===== src/rtl/mips_pkg.sv =====
// Shared definitions for the 5-stage MIPS pipeline registers.
// The control bundle travels ID/EX -> EX/MEM -> MEM/WB unchanged in layout.
package mips_pkg;

  localparam int DATA_W = 32;
  localparam int REG_W  = 5;

  typedef struct packed {
    logic mem_read;
    logic mem_write;
    logic reg_write;
    logic mem_to_reg;
  } ctrl_t;

  localparam ctrl_t CTRL_NOP = '{mem_read: 1'b0, mem_write: 1'b0, reg_write: 1'b0, mem_to_reg: 1'b0};

endpackage


===== src/rtl/execution_branch_adder.sv =====
// Branch target adder: PC+4 plus the pre-shifted branch offset.
// Unsigned, modulo 2^DATA_W; the carry out is deliberately dropped.
module execution_branch_adder #(
  parameter int DATA_W = 32
) (
  input  logic [DATA_W-1:0] pc_plus4_i,
  input  logic [DATA_W-1:0] offset_i,
  output logic [DATA_W-1:0] target_o
);

  assign target_o = pc_plus4_i + offset_i;

endmodule


===== src/rtl/execution_mem_pipeline_reg.sv =====
// EX/MEM pipeline register: forms the branch target and decision, registers the
// datapath and control into MEM with stall/flush, and counts taken branches.
module execution_mem_pipeline_reg #(
  parameter int DATA_W = mips_pkg::DATA_W,
  parameter int REG_W  = mips_pkg::REG_W,
  parameter int CNT_W  = 16
) (
  input  logic              clk,
  input  logic              rst_n,
  input  logic              stall,
  input  logic              flush,
  input  logic              ex_valid,
  input  logic [DATA_W-1:0] ex_pc_plus4,
  input  logic [DATA_W-1:0] ex_shift_out,
  input  logic [DATA_W-1:0] ex_alu_result,
  input  logic              ex_alu_zero,
  input  logic [DATA_W-1:0] ex_write_data,
  input  logic [REG_W-1:0]  ex_write_reg,
  input  logic              ex_branch,
  input  logic              ex_branch_ne,
  input  logic              ex_mem_read,
  input  logic              ex_mem_write,
  input  logic              ex_reg_write,
  input  logic              ex_mem_to_reg,
  output logic              mem_valid,
  output logic [DATA_W-1:0] mem_branch_target,
  output logic              mem_pc_src,
  output logic [DATA_W-1:0] mem_alu_result,
  output logic [DATA_W-1:0] mem_write_data,
  output logic [REG_W-1:0]  mem_write_reg,
  output logic              mem_mem_read,
  output logic              mem_mem_write,
  output logic              mem_reg_write,
  output logic              mem_mem_to_reg,
  output logic [CNT_W-1:0]  taken_count
);

  import mips_pkg::*;

  localparam logic [CNT_W-1:0] CNT_MAX = {CNT_W{1'b1}};

  logic [DATA_W-1:0] target_s;
  logic              taken_s;
  ctrl_t             ex_ctrl_s;

  logic              valid_d,  valid_q;
  logic [DATA_W-1:0] target_d, target_q;
  logic              pc_src_d, pc_src_q;
  logic [DATA_W-1:0] alu_d,    alu_q;
  logic [DATA_W-1:0] wdata_d,  wdata_q;
  logic [REG_W-1:0]  wreg_d,   wreg_q;
  ctrl_t             ctrl_d,   ctrl_q;
  logic [CNT_W-1:0]  cnt_d,    cnt_q;

  execution_branch_adder #(.DATA_W(DATA_W)) u_branch_adder (
    .pc_plus4_i (ex_pc_plus4),
    .offset_i   (ex_shift_out),
    .target_o   (target_s)
  );

  // beq takes on zero, bne on non-zero; an empty slot never takes.
  assign taken_s   = ex_valid & ex_branch & (ex_alu_zero ^ ex_branch_ne);
  assign ex_ctrl_s = '{mem_read:   ex_mem_read,
                       mem_write:  ex_mem_write,
                       reg_write:  ex_reg_write,
                       mem_to_reg: ex_mem_to_reg};

  // Next-state selection: flush beats stall, stall beats capture.
  always_comb begin
    valid_d  = valid_q;
    target_d = target_q;
    pc_src_d = pc_src_q;
    alu_d    = alu_q;
    wdata_d  = wdata_q;
    wreg_d   = wreg_q;
    ctrl_d   = ctrl_q;
    cnt_d    = cnt_q;
    if (flush) begin
      valid_d  = 1'b0;
      target_d = '0;
      pc_src_d = 1'b0;
      alu_d    = '0;
      wdata_d  = '0;
      wreg_d   = '0;
      ctrl_d   = CTRL_NOP;
    end else if (!stall) begin
      valid_d  = ex_valid;
      target_d = target_s;
      pc_src_d = taken_s;
      alu_d    = ex_alu_result;
      wdata_d  = ex_write_data;
      wreg_d   = ex_write_reg;
      ctrl_d   = ex_valid ? ex_ctrl_s : CTRL_NOP;
      if (taken_s && (cnt_q != CNT_MAX)) begin
        cnt_d = cnt_q + CNT_W'(1);
      end else begin
        cnt_d = cnt_q;
      end
    end else begin
      valid_d  = valid_q;
      cnt_d    = cnt_q;
    end
  end

  // MEM-stage state register.
  always_ff @(posedge clk or negedge rst_n) begin
    if (!rst_n) begin
      valid_q  <= 1'b0;
      target_q <= '0;
      pc_src_q <= 1'b0;
      alu_q    <= '0;
      wdata_q  <= '0;
      wreg_q   <= '0;
      ctrl_q   <= CTRL_NOP;
      cnt_q    <= '0;
    end else begin
      valid_q  <= valid_d;
      target_q <= target_d;
      pc_src_q <= pc_src_d;
      alu_q    <= alu_d;
      wdata_q  <= wdata_d;
      wreg_q   <= wreg_d;
      ctrl_q   <= ctrl_d;
      cnt_q    <= cnt_d;
    end
  end

  assign mem_valid         = valid_q;
  assign mem_branch_target = target_q;
  assign mem_pc_src        = pc_src_q;
  assign mem_alu_result    = alu_q;
  assign mem_write_data    = wdata_q;
  assign mem_write_reg     = wreg_q;
  assign mem_mem_read      = ctrl_q.mem_read;
  assign mem_mem_write     = ctrl_q.mem_write;
  assign mem_reg_write     = ctrl_q.reg_write;
  assign mem_mem_to_reg    = ctrl_q.mem_to_reg;
  assign taken_count       = cnt_q;

endmodule


===== config.mk =====
export PLATFORM = ihp-sg13g2
export DESIGN_NAME = execution_mem_pipeline_reg
export DESIGN_NICKNAME = d
export VERILOG_FILES = /design/src/rtl/mips_pkg.sv /design/src/rtl/execution_branch_adder.sv /design/src/rtl/execution_mem_pipeline_reg.sv
export SDC_FILE = /design/constraint.sdc
export NUM_CORES = 1
export LEC_CHECK = 0
export BUFFER_PORTS_ARGS = -buffer_cell sg13g2_buf_2
export CAP_MARGIN = 20
export CORE_AREA = 35 35 212 215
export CTS_CLUSTER_DIAMETER = 150
export DETAILED_ROUTE_END_ITERATION = 10
export DIE_AREA = 0 0 247 250
export PLACE_DENSITY = 0.77
export SLEW_MARGIN = 30
export SYNTH_ARGS = -nofsm -noshare
export SYNTH_HDL_FRONTEND = slang
export SYNTH_HIERARCHICAL = 1
export SYNTH_SLANG_ARGS = --single-unit
export TNS_END_PERCENT = 1

===== constraint.sdc =====
create_clock -name clk -period 4.6 [get_ports clk]
set_clock_uncertainty 0.2 [all_clocks]
set_input_delay 0 -clock clk [delete_from_list [all_inputs] [get_ports clk]]
set_output_delay 0 -clock clk [all_outputs]
set_load 0.01 [all_outputs]

After elaboration in Yosys (flattened, before gate mapping)
Cells that the tools add are included.
{"block": "word_totals", "ff_bits": 123, "input_bits": 145, "word_cells": 37}
{"block": "op_classes", "n_addsub": 2, "n_eq_ne": 2, "n_mux": 15, "bitwise_logic": 5, "reduce_logical": 2}
{"cell": "32-bit 2-to-1 mux", "count": 6}
{"cell": "32-bit adder", "count": 1}
{"cell": "16-bit by 1-bit adder with 16-bit output, second input constant", "count": 1}
{"cell": "16-bit != test, second input constant", "count": 1}
{"cell": "4-bit 2-to-1 mux", "count": 3}
{"cell": "5-bit 2-to-1 mux", "count": 2}
{"cell": "1-bit 2-to-1 mux", "count": 4}
{"cell": "3-bit AND reduction", "count": 1}
{"cell": "1-bit AND", "count": 2}
{"cell": "2-bit by 1-bit != test with 1-bit output, second input constant", "count": 1}
{"cell": "1-bit inverter", "count": 2}
{"cell": "1-bit logical AND", "count": 1}
{"cell": "1-bit XOR", "count": 1}

Longest topological paths before layout
{"block": "logic_depth", "ltp_word": 4, "depth_mapped": 16, "ltp_nobuf": 16}

Cells and area by module
Netlist, hierarchy kept.
{"mod": "execution_mem_pipeline_reg", "n_inst": 1, "cells_per_inst": 552, "area_per_inst_um2": 9877.5}
{"mod": "execution_branch_adder", "n_inst": 1, "cells_per_inst": 238, "area_per_inst_um2": 2440.2}

Worst setup path after synthesis
Ideal clock, no wire load.
{"block": "synth_path", "kind": "input to register", "start": "in ex_shift_out[0]", "end": "reg target_q[31] (netlist: mem_branch_target[31])", "t_arrival_ns": 1.954, "slack_ns": 2.320, "path_stages": 16, "path_cell_list": "a22oi_1 o21ai_1 a21oi_1 a221oi_1 a221oi_1 a21oi_1 or4_1 o21ai_1 a221oi_1 nor3_2 a221oi_1 o21ai_1 a21oi_1 xnor2_1 nand2b_1 a21oi_1"}
{"block": "synth_between", "elab_chain_cells": 3}
{"item": "start, declared", "line": "execution_mem_pipeline_reg.sv:14", "rtl": "input logic [DATA_W-1:0] ex_shift_out,"}
{"item": "32-bit adder", "line": "execution_branch_adder.sv:11", "rtl": "assign target_o = pc_plus4_i + offset_i;"}
{"item": "via target_s[31]", "line": "execution_mem_pipeline_reg.sv:42", "rtl": "logic [DATA_W-1:0] target_s;"}
{"item": "32-bit 2-to-1 mux", "line": "execution_mem_pipeline_reg.sv:86", "rtl": "end else if (!stall) begin"}
{"item": "32-bit 2-to-1 mux", "line": "execution_mem_pipeline_reg.sv:78", "rtl": "if (flush) begin"}
{"item": "end signal, assigned", "line": "execution_mem_pipeline_reg.sv:118", "rtl": "target_q <= target_d;"}
{"item": "end, declared", "line": "execution_mem_pipeline_reg.sv:47", "rtl": "logic [DATA_W-1:0] target_d, target_q;"}
The timed path passes the listed nets, and every way through them passes these cells. The select of a mux whose other input is x is not followed.
A chain may end at the register's enable or synchronous reset.

Final worst setup path
{"block": "layout_path", "start": "in ex_shift_out[0]", "end": "reg target_q[16] (netlist: mem_branch_target[16])"}
The elaborated chain is that of the path after synthesis.

==> run summary <==
The flow ran to the end, but the final reports show violations. The final reports fail on fanout limit. The repair_antennas step left the layout with diodes totalling 0. The basic-gate share of the synthesized area counting and, or, nand and nor cells is 23.9%. Row generation in the floorplan step produced 46 rows. The detailed router's first-iteration violation count came out at 622. The worst-case setup margin in the final layout is 0.776 ns. In the routed layout, each cell is associated on average with a via count of 5.95. The worst register-to-register path ends at taken_count[2]. The relative max-transition margin came out at 76.4%.

The number of antenna violations at the first check in global routing is 0. The share of final-layout standard cells stronger than drive strength 1 is 23.8%. The maximum resistive drop on vdd came out at 2.34 mV.

The worst hold path terminates at mem_alu_result[20]. The transition time at the pin with the least slew margin is 0.591 ns. The pin count of the biggest net entering global routing is 17. The startpoint identified for the worst hold timing path is ex_alu_result[20]. Sequential elements use 48.9% of the synthesized area. The static leakage power came out at 867 nW. The number of resized instances in the post-cts repair step came out at 0. In the layout the commonest cells are buf_2, dlygate4sd3_1, a21oi_1. The clock drives 123 sinks. The height of the die is 250 um. The area share of xor/xnor cells in the synthesized design is 7.90%. The overall fraction of global-route tracks in use is 9.08%. The final weighted congestion in routability-driven placement is 0.596. The first-pass GRT wire length is 62,600 um. Leaving out fill and tap cells, the most frequent cell in the layout is buf_2. Port buffering added 267 buffers. For this design the top-level I/O count stands at 268. The mean routed wirelength per cell is 32.1 um. The remaining antenna violation count after routing is 0. The routed layout has 8,223 vias. The netlist uses 30 different library cells. Summed over all nets, wire length on Metal3 after detailed routing comes to 17,700 um.

The synthesized netlist occupies a cell area of 0.0123 sq mm. The tree is rooted in a buf_8. The TritonCTS buffer count came out at 49.

The H-tree depth is 5. Summed over all nets, wire length on Metal4 after detailed routing comes to 2530 um. The post-synthesis compound-gate area fraction is 14.7%. Yosys printed 4 warnings.

The final HPWL from detailed placement is 28,800 um. STA classifies the critical path endpoint as a flop. After detailed routing, the number of remaining DRC violations is 0. The number of nets in the final layout came out at 1,524. In the synthesized netlist, the number of instances is 790. After clock tree synthesis, the setup repair step added 0 buffers. The overflow left after global routing came out at 0. For this block, wires on Metal2 add up to 24,200 um. The length of the first detailed-routing pass in iterations came out at 6. The flip-flop and latch count after synthesis came out at 123. The deepest clock path buffer count came out at 3. The worst hold path depth came out at 4.

The clock edge transition at the registers on the reported setup and hold paths is 0.02 ns. Setup repair after global routing left no endpoint under its margin. The worst flop-to-flop path startpoint is taken_count[6]. Counting cells, the worst reg-to-reg path comes to 5. The worst setup path is launched from an input pin.

The number of nets produced by synthesis came out at 935. The data arrival time of the critical path is 3.87 ns. Measured against the total synthesized area, the mux share comes to 1.03%. The final number of max-transition violations is 0.

The total negative slack came out at 0 ns. The width of the die is 247 um. The setup-violating endpoint count in the final report came out at 0. The final routed wirelength across all metal layers came out at 44,400 um.

The well tap count came out at 0. The number of endpoints with negative hold slack in the final report is 0. Averaged over all synthesized cells, the footprint is 15.6 sq um. The upper clock frequency limit is 0.262 GHz.

The area growth from synthesis to layout is 65.5%. Once the floorplan was initialized, standard cells occupied 40.1% of the core. The minimum setup slack among reg-to-reg paths came out at 2.64 ns. The number of max-fanout violations in the final report came out at 1.

The min-delay analysis places its worst path in the category input pin to flop. The final critical path time including I/O delays and setup is 3.82 ns. At the later pin of the worst-skew pair, clock insertion delay measures 0.37 ns. The maximum fanout along the worst path is 5.

The critical path in this run is classified as input pin to flop. The core area came out at 0.0307 sq mm. The power density over the cells is 176 mW/mm^2. The clock tree from TritonCTS is built.

The final worst-path cycle share came out at 83.1%. The largest family of logic cells by synthesized area is simple AND/OR/NAND/NOR gates. The via count of the first global-routing pass is 7,824. The die covers 0.0618 sq mm. The required arrival time at the worst endpoint came out at 4.65 ns.

Timing analysis after detailed placement gives a worst setup slack of 1.77 ns. The reported max-cap violation count came out at 0.
[area by class of cell]
type | count | area [sq um]
Clock buffer | 49 | 1500
Clock inverter | 5 | 27.2
Fill cell | 1339 | 10300
Inverter | 25 | 136
Multi-Input combinational cell | 603 | 5850
Sequential cell | 123 | 6030
Timing Repair Buffer | 577 | 6840
[layer usage]
layer,GRT usage [%],part of all wire [%],up-vias
Metal5,0,0.0090,-
Metal4,0.341,5.7,4
Metal3,12.8,40,350
Metal2,24.5,54,3947
Metal1,-,-,3922
[cell usage after synthesis (all sizes together)]
cell type | instances | area, sq um
nor4 | 7 | 152
inv | 25 | 136
or3 | 1 | 12.7
xnor2 | 41 | 595
nand2b | 109 | 1000
a21o | 9 | 114
nand4 | 6 | 65.3
or2 | 5 | 47.2
nand2 | 128 | 929
buf | 39 | 308
nand3b | 3 | 38.1
o21ai | 33 | 299
nor3 | 16 | 167
xor2 | 26 | 377
mux2 | 7 | 127
and2 | 9 | 81.6
nor2 | 35 | 254
a21oi | 135 | 1220
or4 | 2 | 29.0
a221oi | 7 | 102
dfrbpq | 123 | 6030
and3 | 1 | 12.7
nor2b | 8 | 72.6
a22oi | 6 | 65.1
nand3 | 9 | 81.6
[power breakdown]
part,switching (mW),total [mW],internal [mW]
sequential,0.0321,1.57,1.53
combinational,0.238,0.574,0.335
clock,0.422,1.46,1.03
total,0.693,3.59,2.90
[cells by family after synthesis]
kind of cell,count (synthesis)
AND/OR/NAND/NOR,339
AO/OA/AOI/OAI,190
flip-flops,123
XOR/XNOR,67
buffers and inverters,64
multiplexers,7
[timing repair]
action	in CTS	in global routing
hold buffers	230	9
setup endpoints to repair	0	0
hold endpoints to repair	137	3
[per-stage QoR]
| stage | hold slack (ns) | power, mW | cells | util [%] | instance area [sq um] |
|---|---|---|---|---|---|
| after global routing | 0.00128 | 3.71 | 1382 | 66.4 | 20400 |
| after floorplan | -0.103 | 1.75 | 790 | - | 12300 |
| after global placement | -0.0183 | 1.92 | 1089 | 48.7 | 14900 |
| final | 0.00874 | 3.59 | 1382 | 66.4 | 20400 |
| after CTS | -0.168 | 3.56 | 1373 | 65.9 | 20200 |
| after detailed placement | -0.0166 | 1.93 | 1089 | 48.7 | 14900 |
[worst max-delay path by stage]
stage | from | end | slack (ns) | cells after the start
2_1_floorplan | ex_shift_out[0] | mem_branch_target[31] | 2.32 | 16
3_3_place_gp | ex_shift_out[0] | mem_branch_target[31] | 1.85 | 17
3_5_place_dp | ex_shift_out[0] | mem_branch_target[31] | 1.77 | 17
4_1_cts | ex_shift_out[0] | mem_branch_target[16] | 0.95 | 21
5_1_grt | ex_shift_out[0] | mem_branch_target[16] | 0.48 | 21
6_report | ex_shift_out[0] | mem_branch_target[16] | 0.78 | 21
[critical path: stages]
cell and delay [ns]:
dlygate4sd3_1 0.36, buf_2 0.10, a22oi_1 0.10, o21ai_1 0.18, nand3_1 0.18, a221oi_1 0.39
a21oi_1 0.23, a21oi_1 0.16, nor3_1 0.06, o21ai_1 0.17, a21oi_1 0.11, nor2_1 0.13
a21oi_1 0.13, nor3_1 0.12, o21ai_1 0.07, dlygate4sd3_1 0.39, xor2_1 0.10, dlygate4sd3_1 0.39
nand2b_1 0.04, a21oi_1 0.06, dlygate4sd3_1 0.38
Note: power is estimated with default switching activity, not from simulation.
